## src/rtl/alu_instr_sequencer_pkg.sv

```systemverilog
// Shared constants, state encoding, IR field layout and decode helpers for the
// register-register ALU instruction sequencer.
package alu_instr_sequencer_pkg;

    localparam int unsigned NREGS  = 16;
    localparam int unsigned OPW    = 5;
    localparam int unsigned ALUW   = 4;
    localparam int unsigned IRW    = 32;
    localparam int unsigned RIDXW  = 4;
    localparam int unsigned STW    = 4;
    localparam int unsigned OP_LSB = IRW - OPW;
    localparam int unsigned RA_LSB = 23;
    localparam int unsigned RB_LSB = 19;
    localparam int unsigned RC_LSB = 15;

    localparam logic [STW-1:0] ST_IDLE = 4'd0;
    localparam logic [STW-1:0] ST_T0   = 4'd1;
    localparam logic [STW-1:0] ST_T1   = 4'd2;
    localparam logic [STW-1:0] ST_T1W  = 4'd3;
    localparam logic [STW-1:0] ST_T2   = 4'd4;
    localparam logic [STW-1:0] ST_T3   = 4'd5;
    localparam logic [STW-1:0] ST_T4   = 4'd6;
    localparam logic [STW-1:0] ST_T5   = 4'd7;
    localparam logic [STW-1:0] ST_T6   = 4'd8;
    localparam logic [STW-1:0] ST_HALT = 4'd9;

    localparam logic [OPW-1:0] OP_ADD  = 5'd3;
    localparam logic [OPW-1:0] OP_SUB  = 5'd4;
    localparam logic [OPW-1:0] OP_AND  = 5'd5;
    localparam logic [OPW-1:0] OP_OR   = 5'd6;
    localparam logic [OPW-1:0] OP_SHR  = 5'd7;
    localparam logic [OPW-1:0] OP_SHL  = 5'd8;
    localparam logic [OPW-1:0] OP_ROR  = 5'd9;
    localparam logic [OPW-1:0] OP_ROL  = 5'd10;
    localparam logic [OPW-1:0] OP_MUL  = 5'd15;
    localparam logic [OPW-1:0] OP_DIV  = 5'd16;
    localparam logic [OPW-1:0] OP_HALT = 5'd27;

    // Zero is reserved so an idle alu_op never looks like a real function.
    localparam logic [ALUW-1:0] ALU_NONE = 4'd0;
    localparam logic [ALUW-1:0] ALU_ADD  = 4'd1;
    localparam logic [ALUW-1:0] ALU_SUB  = 4'd2;
    localparam logic [ALUW-1:0] ALU_AND  = 4'd3;
    localparam logic [ALUW-1:0] ALU_OR   = 4'd4;
    localparam logic [ALUW-1:0] ALU_SHR  = 4'd5;
    localparam logic [ALUW-1:0] ALU_SHL  = 4'd6;
    localparam logic [ALUW-1:0] ALU_ROR  = 4'd7;
    localparam logic [ALUW-1:0] ALU_ROL  = 4'd8;
    localparam logic [ALUW-1:0] ALU_MUL  = 4'd9;
    localparam logic [ALUW-1:0] ALU_DIV  = 4'd10;

    typedef struct packed {
        logic [OPW-1:0]   op;
        logic [RIDXW-1:0] ra;
        logic [RIDXW-1:0] rb;
        logic [RIDXW-1:0] rc;
    } ir_fields_t;

    typedef struct packed {
        logic             pc_out;
        logic             zlow_out;
        logic             zhigh_out;
        logic             mdr_out;
        logic             hi_out;
        logic             lo_out;
        logic             mar_in;
        logic             mdr_in;
        logic             pc_in;
        logic             ir_in;
        logic             y_in;
        logic             z_in;
        logic             hi_in;
        logic             lo_in;
        logic             read;
        logic             inc_pc;
        logic             busy;
        logic             illegal;
        logic [NREGS-1:0] reg_out;
        logic [NREGS-1:0] reg_in;
        logic [ALUW-1:0]  alu_op;
    } ctrl_en_t;

    function automatic logic op_is_alu(input logic [OPW-1:0] op);
        return op inside {OP_ADD, OP_SUB, OP_AND, OP_OR, OP_SHR, OP_SHL, OP_ROR, OP_ROL};
    endfunction

    function automatic logic op_is_muldiv(input logic [OPW-1:0] op);
        return (op == OP_MUL) || (op == OP_DIV);
    endfunction

    function automatic logic reg_ok(input logic [RIDXW-1:0] idx);
        return 32'(idx) < NREGS;
    endfunction

    // MUL/DIV write LO/HI, so their Ra field is don't-care.
    function automatic logic fields_legal(input ir_fields_t f);
        return (op_is_alu(f.op) && reg_ok(f.ra) && reg_ok(f.rb) && reg_ok(f.rc)) ||
               (op_is_muldiv(f.op) && reg_ok(f.rb) && reg_ok(f.rc));
    endfunction

    function automatic logic [ALUW-1:0] alu_code(input logic [OPW-1:0] op);
        case (op)
            OP_ADD:  return ALU_ADD;
            OP_SUB:  return ALU_SUB;
            OP_AND:  return ALU_AND;
            OP_OR:   return ALU_OR;
            OP_SHR:  return ALU_SHR;
            OP_SHL:  return ALU_SHL;
            OP_ROR:  return ALU_ROR;
            OP_ROL:  return ALU_ROL;
            OP_MUL:  return ALU_MUL;
            OP_DIV:  return ALU_DIV;
            default: return ALU_NONE;
        endcase
    endfunction

    function automatic logic [NREGS-1:0] reg_sel(input logic [RIDXW-1:0] idx);
        return NREGS'(1) << idx;
    endfunction

endpackage

```

## src/rtl/alu_instr_sequencer_if.sv

```systemverilog
// Control bundle between the sequencer (master) and the 32-bit bus datapath (slave).
interface alu_instr_sequencer_if;
    import alu_instr_sequencer_pkg::*;

    logic             run;
    logic             mem_rdy;
    logic [IRW-1:0]   ir;
    logic             PCout, Zlowout, Zhighout, MDRout, HIout, LOout;
    logic             MARin, MDRin, PCin, IRin, Yin, Zin, HIin, LOin;
    logic             Read, IncPC;
    logic [NREGS-1:0] reg_out;
    logic [NREGS-1:0] reg_in;
    logic [ALUW-1:0]  alu_op;
    logic             busy;
    logic             illegal;

    modport master (
        input  run, mem_rdy, ir,
        output PCout, Zlowout, Zhighout, MDRout, HIout, LOout,
        output MARin, MDRin, PCin, IRin, Yin, Zin, HIin, LOin,
        output Read, IncPC, reg_out, reg_in, alu_op, busy, illegal
    );

    modport slave (
        output run, mem_rdy, ir,
        input  PCout, Zlowout, Zhighout, MDRout, HIout, LOout,
        input  MARin, MDRin, PCin, IRin, Yin, Zin, HIin, LOin,
        input  Read, IncPC, reg_out, reg_in, alu_op, busy, illegal
    );
endinterface

```

## src/rtl/alu_instr_sequencer_decode.sv

```systemverilog
// Combinational map from {state, latched IR fields} to the datapath enable vector.
module alu_instr_sequencer_decode
    import alu_instr_sequencer_pkg::*;
(
    input  logic [STW-1:0] state_i,
    input  ir_fields_t     fields_i,
    output ctrl_en_t       en_c
);

    logic legal;
    logic muldiv;

    assign legal  = fields_legal(fields_i);
    assign muldiv = op_is_muldiv(fields_i.op);

    always_comb begin
        en_c      = '0;
        en_c.busy = (state_i != ST_IDLE) && (state_i != ST_HALT);
        case (state_i)
            ST_T0: begin
                en_c.pc_out = 1'b1;
                en_c.mar_in = 1'b1;
                en_c.inc_pc = 1'b1;
                en_c.z_in   = 1'b1;
                en_c.alu_op = ALU_ADD;
            end
            ST_T1: begin
                en_c.zlow_out = 1'b1;
                en_c.pc_in    = 1'b1;
                en_c.read     = 1'b1;
                en_c.mdr_in   = 1'b1;
            end
            // Memory wait: keep the read open but do not reload PC a second time.
            ST_T1W: begin
                en_c.read   = 1'b1;
                en_c.mdr_in = 1'b1;
            end
            ST_T2: begin
                en_c.mdr_out = 1'b1;
                en_c.ir_in   = 1'b1;
            end
            ST_T3: begin
                if (legal) begin
                    en_c.reg_out = reg_sel(fields_i.rb);
                    en_c.y_in    = 1'b1;
                end else begin
                    en_c.illegal = 1'b1;
                end
            end
            ST_T4: begin
                en_c.reg_out = reg_sel(fields_i.rc);
                en_c.z_in    = 1'b1;
                en_c.alu_op  = alu_code(fields_i.op);
            end
            ST_T5: begin
                en_c.zlow_out = 1'b1;
                if (muldiv) begin
                    en_c.lo_in = 1'b1;
                end else begin
                    en_c.reg_in = reg_sel(fields_i.ra);
                end
            end
            ST_T6: begin
                en_c.zhigh_out = 1'b1;
                en_c.hi_in     = 1'b1;
            end
            default: ;
        endcase
    end

endmodule

```

## src/rtl/alu_instr_sequencer.sv

```systemverilog
// Fetch/execute control FSM: state register, IR field latches and registered enables.
module alu_instr_sequencer
    import alu_instr_sequencer_pkg::*;
(
    input  logic                  clk,
    input  logic                  clr,
    alu_instr_sequencer_if.master bus
);

    logic [STW-1:0] state_q, state_d;
    ir_fields_t     fields_q, fields_d, ir_f;
    ctrl_en_t       en_q, en_d;
    logic           unused_ir;

    assign ir_f.op   = bus.ir[OP_LSB +: OPW];
    assign ir_f.ra   = bus.ir[RA_LSB +: RIDXW];
    assign ir_f.rb   = bus.ir[RB_LSB +: RIDXW];
    assign ir_f.rc   = bus.ir[RC_LSB +: RIDXW];
    assign unused_ir = ^bus.ir[RC_LSB-1:0];

    // Next state and IR field capture.
    always_comb begin
        state_d  = state_q;
        fields_d = fields_q;
        case (state_q)
            ST_IDLE: if (bus.run) state_d = ST_T0;
            ST_T0:   state_d = ST_T1;
            ST_T1,
            ST_T1W:  state_d = bus.mem_rdy ? ST_T2 : ST_T1W;
            ST_T2: begin
                fields_d = ir_f;
                state_d  = (ir_f.op == OP_HALT) ? ST_HALT : ST_T3;
            end
            ST_T3:   state_d = fields_legal(fields_q) ? ST_T4 : ST_T0;
            ST_T4:   state_d = ST_T5;
            ST_T5: begin
                if (op_is_muldiv(fields_q.op)) state_d = ST_T6;
                else                            state_d = bus.run ? ST_T0 : ST_IDLE;
            end
            ST_T6:   state_d = bus.run ? ST_T0 : ST_IDLE;
            ST_HALT: state_d = ST_HALT;
            default: state_d = ST_IDLE;
        endcase
    end

    // Enables are decoded from the next state so the registered outputs line up with state_q.
    alu_instr_sequencer_decode u_decode (
        .state_i  (state_d),
        .fields_i (fields_d),
        .en_c     (en_d)
    );

    always_ff @(posedge clk or posedge clr) begin
        if (clr) begin
            state_q  <= ST_IDLE;
            fields_q <= '0;
            en_q     <= '0;
        end else begin
            state_q  <= state_d;
            fields_q <= fields_d;
            en_q     <= en_d;
        end
    end

    assign bus.PCout    = en_q.pc_out;
    assign bus.Zlowout  = en_q.zlow_out;
    assign bus.Zhighout = en_q.zhigh_out;
    assign bus.MDRout   = en_q.mdr_out;
    assign bus.HIout    = en_q.hi_out;
    assign bus.LOout    = en_q.lo_out;
    assign bus.MARin    = en_q.mar_in;
    assign bus.MDRin    = en_q.mdr_in;
    assign bus.PCin     = en_q.pc_in;
    assign bus.IRin     = en_q.ir_in;
    assign bus.Yin      = en_q.y_in;
    assign bus.Zin      = en_q.z_in;
    assign bus.HIin     = en_q.hi_in;
    assign bus.LOin     = en_q.lo_in;
    assign bus.Read     = en_q.read;
    assign bus.IncPC    = en_q.inc_pc;
    assign bus.reg_out  = en_q.reg_out;
    assign bus.reg_in   = en_q.reg_in;
    assign bus.alu_op   = en_q.alu_op;
    assign bus.busy     = en_q.busy;
    assign bus.illegal  = en_q.illegal;

    // At most one source may drive the shared bus in any cycle.
    a_single_driver: assert property (@(posedge clk) disable iff (clr)
        $countones({en_q.pc_out, en_q.zlow_out, en_q.zhigh_out, en_q.mdr_out,
                    en_q.hi_out, en_q.lo_out, en_q.reg_out}) <= 1);

endmodule

```

## src/flat_wrapper.sv

```systemverilog
// flat-port wrapper written by rule: the top's interface ports become plain ports
module alu_instr_sequencer_flat import alu_instr_sequencer_pkg::*;
  (clk, clr, bus_run, bus_mem_rdy, bus_ir, bus_PCout, bus_Zlowout, bus_Zhighout, bus_MDRout, bus_HIout, bus_LOout, bus_MARin, bus_MDRin, bus_PCin, bus_IRin, bus_Yin, bus_Zin, bus_HIin, bus_LOin, bus_Read, bus_IncPC, bus_reg_out, bus_reg_in, bus_alu_op, bus_busy, bus_illegal);
  alu_instr_sequencer_if bus_i ();
  input  logic clk;
  input  logic clr;
  input wire logic [$bits(bus_i.run)-1:0] bus_run;
  input wire logic [$bits(bus_i.mem_rdy)-1:0] bus_mem_rdy;
  input wire logic [$bits(bus_i.ir)-1:0] bus_ir;
  output wire logic [$bits(bus_i.PCout)-1:0] bus_PCout;
  output wire logic [$bits(bus_i.Zlowout)-1:0] bus_Zlowout;
  output wire logic [$bits(bus_i.Zhighout)-1:0] bus_Zhighout;
  output wire logic [$bits(bus_i.MDRout)-1:0] bus_MDRout;
  output wire logic [$bits(bus_i.HIout)-1:0] bus_HIout;
  output wire logic [$bits(bus_i.LOout)-1:0] bus_LOout;
  output wire logic [$bits(bus_i.MARin)-1:0] bus_MARin;
  output wire logic [$bits(bus_i.MDRin)-1:0] bus_MDRin;
  output wire logic [$bits(bus_i.PCin)-1:0] bus_PCin;
  output wire logic [$bits(bus_i.IRin)-1:0] bus_IRin;
  output wire logic [$bits(bus_i.Yin)-1:0] bus_Yin;
  output wire logic [$bits(bus_i.Zin)-1:0] bus_Zin;
  output wire logic [$bits(bus_i.HIin)-1:0] bus_HIin;
  output wire logic [$bits(bus_i.LOin)-1:0] bus_LOin;
  output wire logic [$bits(bus_i.Read)-1:0] bus_Read;
  output wire logic [$bits(bus_i.IncPC)-1:0] bus_IncPC;
  output wire logic [$bits(bus_i.reg_out)-1:0] bus_reg_out;
  output wire logic [$bits(bus_i.reg_in)-1:0] bus_reg_in;
  output wire logic [$bits(bus_i.alu_op)-1:0] bus_alu_op;
  output wire logic [$bits(bus_i.busy)-1:0] bus_busy;
  output wire logic [$bits(bus_i.illegal)-1:0] bus_illegal;
  assign bus_i.run = bus_run;
  assign bus_i.mem_rdy = bus_mem_rdy;
  assign bus_i.ir = bus_ir;
  assign bus_PCout = bus_i.PCout;
  assign bus_Zlowout = bus_i.Zlowout;
  assign bus_Zhighout = bus_i.Zhighout;
  assign bus_MDRout = bus_i.MDRout;
  assign bus_HIout = bus_i.HIout;
  assign bus_LOout = bus_i.LOout;
  assign bus_MARin = bus_i.MARin;
  assign bus_MDRin = bus_i.MDRin;
  assign bus_PCin = bus_i.PCin;
  assign bus_IRin = bus_i.IRin;
  assign bus_Yin = bus_i.Yin;
  assign bus_Zin = bus_i.Zin;
  assign bus_HIin = bus_i.HIin;
  assign bus_LOin = bus_i.LOin;
  assign bus_Read = bus_i.Read;
  assign bus_IncPC = bus_i.IncPC;
  assign bus_reg_out = bus_i.reg_out;
  assign bus_reg_in = bus_i.reg_in;
  assign bus_alu_op = bus_i.alu_op;
  assign bus_busy = bus_i.busy;
  assign bus_illegal = bus_i.illegal;
  alu_instr_sequencer u_core (.clk(clk), .clr(clr), .bus(bus_i));
endmodule
```

## config.mk

```make
export PLATFORM = asap7
export DESIGN_NAME = alu_instr_sequencer_flat
export DESIGN_NICKNAME = d
export VERILOG_FILES = /design/src/rtl/alu_instr_sequencer_pkg.sv /design/src/rtl/alu_instr_sequencer_if.sv /design/src/rtl/alu_instr_sequencer_decode.sv /design/src/rtl/alu_instr_sequencer.sv /design/src/flat_wrapper.sv
export SDC_FILE = /design/constraint.sdc
export NUM_CORES = 1
export LEC_CHECK = 0
export ABC_AREA = 1
export BUFFER_PORTS_ARGS = -buffer_cell BUFx2_ASAP7_75t_R
export CAP_MARGIN = 5
export CORE_ASPECT_RATIO = 1.2
export CORE_MARGIN = 1
export CORE_UTILIZATION = 46
export CORNER = BC
export DETAILED_ROUTE_END_ITERATION = 7
export HOLD_SLACK_MARGIN = 2.0
export PLACE_DENSITY = 0.75
export SKIP_LAST_GASP = 1
export SLEW_MARGIN = 20
export SYNTH_ARGS = -nofsm -noshare
export SYNTH_HDL_FRONTEND = slang
export SYNTH_SLANG_ARGS = --single-unit
```

## constraint.sdc

```tcl
# times in ps, capacitances in fF
create_clock -name clk -period 380 [get_ports clk]
set_clock_uncertainty 15 [all_clocks]
set_input_delay 57 -clock clk [delete_from_list [all_inputs] [get_ports clk]]
set_output_delay 57 -clock clk [all_outputs]
set_load 2 [all_outputs]
```

After elaboration in Yosys (flattened, before gate mapping). Memories as Yosys holds them, arrays and structs flattened. Index checks and enable logic that the tools add are counted.

Eq/ne operators: 39. Shift operators: 3. Multiplexer cells: 26. Reduce and logical (&&, ||, !) cells: 13.

Operators with widths (number): $mux W16 (3); $shl A1 B4 Y16 const A (3); $eq A5 B3 Y1 const B (8); $eq A5 B4 Y1 const B (8); $pmux W4 S9 (1); $eq A4 B3 Y1 const B (8); $pmux W16 S2 (1); $mux W17 (1); $eq A4 B2 Y1 const B (4); $reduce_bool A8 Y1 (2); $eq A5 B5 Y1 const B (3); $mux W1 (14); $eq A4 B4 Y1 const B (3); $mux W4 (3); $eq A5 B2 Y1 const B (2); $eq A4 B1 Y1 const B (2); $pmux W4 S2 (1); $reduce_or A2 Y1 (4); $mux W3 (2); $logic_not A4 Y1 (1); $logic_or A1 B1 Y1 (4); $ne A4 B4 Y1 const B (1); $reduce_bool A4 Y1 (1); $logic_and A1 B1 Y1 (1).

Register bits: 68. ROM bits: 128. Memories: 1.

Memory list: (name not given) (depth 32, width 4, rd ports 1, clocked after memory_dff 0, wr ports 0, line alu_instr_sequencer_pkg.sv:102) `case (op)`.

Depth between registers and ports, before layout.
Depth in word-level cells: 8. Depth in mapped cells: 12.

By module. From an unflattened synthesis, not the netlist that was laid out.

Cells, all modules: 387. Area, all modules: 56.614 µm².

Modules (own cells, without submodules): alu_instr_sequencer (times used 1, cells an instance 220, area an instance 39.468 µm², seq. area each 28.431 µm²); alu_instr_sequencer_decode (times used 1, cells an instance 167, area an instance 17.146 µm², seq. area each 0.000 µm²).

Worst setup path after synthesis. Ideal clock, no wire load.

Path type: flip-flop to flip-flop. Start point: register u_core.state_q[3]. End point: register u_core.en_q (netlist bit u_core.bus.reg_out[5]). Arrival time: 253.6 ps. Required time: 350.0 ps. Path slack: 96.4 ps. Stages on the path, launching flop included: 12. Clock period less this slack: 283.6 ps. Cell sequence: DFFASRHQNx1 > INVx1 > NOR2x2 > BUFx3 > AOI21x1 > NOR2x1 > XOR2x2 > NOR2x1 > NOR2x1 > OAI21x1 > BUFx6f > OAI21x1.

RTL lines: start, declared (line alu_instr_sequencer.sv:10) `logic [STW-1:0] state_q, state_d;`; start signal, assigned (line alu_instr_sequencer.sv:59) `state_q <= state_d;`; end signal, assigned (line alu_instr_sequencer.sv:61) `en_q <= en_d;`; end, declared (line alu_instr_sequencer.sv:12) `ctrl_en_t en_q, en_d;`.

==> metrics.txt <==
status complete, no violations; CTS tree done; row count 43; fill cell count 684; Critical Path Start u_core.state_q[3]$_DFF_PP0_; internal power 632 µW; R2R depth 11; max_cap viols 0; largest net degree at the start of global routing 69; f_max 3.10 GHz; DRT Pass-1 Iters 3; most common cell after layout, fill and taps aside INVx1; DRT M2 WL 292 µm; Hold Path Cell Cnt 2; Initial Utilization 47.2%; vias in the first global route 3433; worst reg2reg path startpoint u_core.state_q[3]$_DFF_PP0_; fraction of layout cells with a size suffix above 1 21.8%; crit path capture type flop; clk sink count 68; switching share of total power 49.1%; synth unique cells 28; Ys Warns 1; Finished Cell Area 65.2 µm²; CP max stage delay 59 ps; Nets 573; final hold vios 0; Buffers on Ports 72; WP data required 405 ps; Die ar. 164 µm²; Rel. slew slack 30.8%; Final ANT Viol Nets 0; root buf cell BUFx4; CTS buffer count 9; post-route clock period utilization 85.0%; Die Y 13.9 µm; io pins 90; Syn Area/Cell 0.135 µm²; Setup Buffers After CTS 0; placed cell area 63.3 µm²; multi-input logic area 22.5 µm²; P&R area growth vs syn 21.1%; share of power burned in the clock network 17.0%; WS Path Type flop to flop; DRT iter0 DRCs 82; number of diodes 0; DRC viols 0; M3 WL 486 µm; Congestion Overflow GR 0; Setup violations, final 0; clock slew at reported path FFs 17 ps; pins over their slew limit 0; later-pin clock latency in the skew report 47 ps; power per cell area 19000 nW/µm²; Gate power share 56.1%; cells after synthesis 398; setup TNS 0 ps; Total GRT Usage 7.19%; area of the core 114 µm²; GP Congestion 0.532; Synth Cell Area 53.8 µm²; most frequent cells in the layout INVx1 (84), BUFx2 (73), DFFASRHQNx1 (68), TIEHIx1 (68), NOR2x1 (64); hold_sp bus_mem_rdy; Crit-path slowest cell DFFASRHQNx1; minimum clock period 323 ps; CP Launch Type flop; CP arrival 348 ps; CP Max Fanout 17; critical-path cell list INVx1 > NOR2x2 > NAND2x2 > NOR2x1 > AOI21x1 > INVx4 > AOI21x1 > NOR2x2 > OAI21x1 > BUFx3 > OAI21x1; LEAKAGE 0.0290 µW; sequential share of the synthesized area 47.9%; chip width 11.9 µm; first-pass GRT wire length 1530 µm; Resize count post-CTS 0; Psw 609 µW; Routed WL 901 µm; Vias 3456; H-tree levels 3; hold_buf cts 0; FF+latch area 25.8 µm²; Slew @ Worst Pin 221 ps; Detail Placement HPWL 717 µm; flop and latch count out of synthesis 68; RSZ-0062 raised after global routing false; Reg power frac 26.9%; Max Root-Sink Buffers 2; Max VDD drop 0.00511 V; DR WL/cell 1.44 µm; min-delay worst type input pin to flop; via density per instance 5.51; WL M4 84 µm
-- flip-flops by register name, summed over array words and instances (netlist names), 4 cells and up --
| name | cells |
|---|---|
| u_core.bus.reg_out | 16 |
| u_core.bus.alu_op | 4 |
| u_core.fields_q | 17 |
| u_core.state_q | 4 |
| u_core.bus.reg_in | 16 |
-- through the flow --
stage / total power, µW / instances / hold slack (ps) / worst slack [ps] / utilization, %
after global placement: 1020 / 612 / 28.1 / 71.4 / 55.5
after CTS: 1250 / 627 / 6.94 / 63.4 / 57.1
after floorplan: 972 / 466 / 26.0 / 96.4 / -
after detailed placement: 1040 / 612 / 29.1 / 66.8 / 55.5
after global routing: 1290 / 627 / 4.43 / 46.0 / 57.1
final: 1240 / 627 / 8.06 / 57.1 / 57.1
-- worst max-delay path: cells and delay by family, from the launching register on --
family | cells | cell delay, ps
buffers and inverters | 3 | 62
and+or+nand+nor | 4 | 100
AOI/OAI and AO/OA | 4 | 65
DFF | 1 | 59
-- power by group through the flow --
stage          sequential (µW)  combinational (µW)  clock [µW]
6_report                   334                 696         211
5_1_grt                    337                 729         222
4_1_cts                    334                 698         213
3_5_place_dp               340                 696           0
3_3_place_gp               339                 686           0
2_1_floorplan              335                 637           0
-- final cells by class --
class	instances	share of cell area (%)
multi-input combinational	225	34.5
clock buffer	13	2.59
clock inverter	2	0.268
tap	86	3.85
timing repair buffer	75	8.54
sequential	68	39.5
inverter	88	6.04
tie	70	4.70
-- final timing paths --
| check | slack (ps) | end |
|---|---|---|
| min | 8 | u_core.bus.MDRout$_DFF_PP0_ |
| min reg2reg | 29 | u_core.fields_q[0]$_DFF_PP0_ |
| max reg2reg | 57 | u_core.bus.reg_out[3]$_DFF_PP0_ |
| max | 57 | u_core.bus.reg_out[3]$_DFF_PP0_ |
| min in group asynchronous | 46 | u_core.bus.reg_out[9]$_DFF_PP0_ |
| max in group asynchronous | 263 | u_core.fields_q[15]$_DFF_PP0_ |
-- synthesized netlist by cell type (all sizes together) --
master     number  share of area (%)
AOI21          15                3.3
BUF            15                2.9
AND2           10                1.7
INV            88                7.3
AND5            1               0.22
OA21            6                1.1
NAND2          55                9.3
NAND3           3               0.89
OAI21          22                4.8
XOR2            1               0.30
AOI211          1               0.33
OR3             1               0.16
AO21           13                2.1
TIELO           1              0.081
NOR2           68                 11
AND3           18                2.9
DFFASRHQN      68                 48
TIEHI           1              0.081
OR4             1               0.19
NOR3           10                3.0
-- logic make-up (layout without fill, tap and decap cells) --
family	count (synthesis)	in the layout	synth area share (%)
AO/OA/AOI/OAI	57	57	11.6
XOR/XNOR	1	1	0.298
buffers and inverters	103	178	10.2
flip-flops	68	68	47.9
other	2	70	0.163
AND/OR/NAND/NOR	167	167	29.8
-- routing by layer --
metal  vias up  GRT usage (%)  part of all wire (%)
M1        1394              -                     -
M2        1837           14.3                    32
M3         173           15.3                    54
M4          52           2.90                   9.3
M5           0           2.61                   4.3
M6           0              0                     0
M7           -              0                     0
Note: power is estimated with default switching activity, not from simulation.
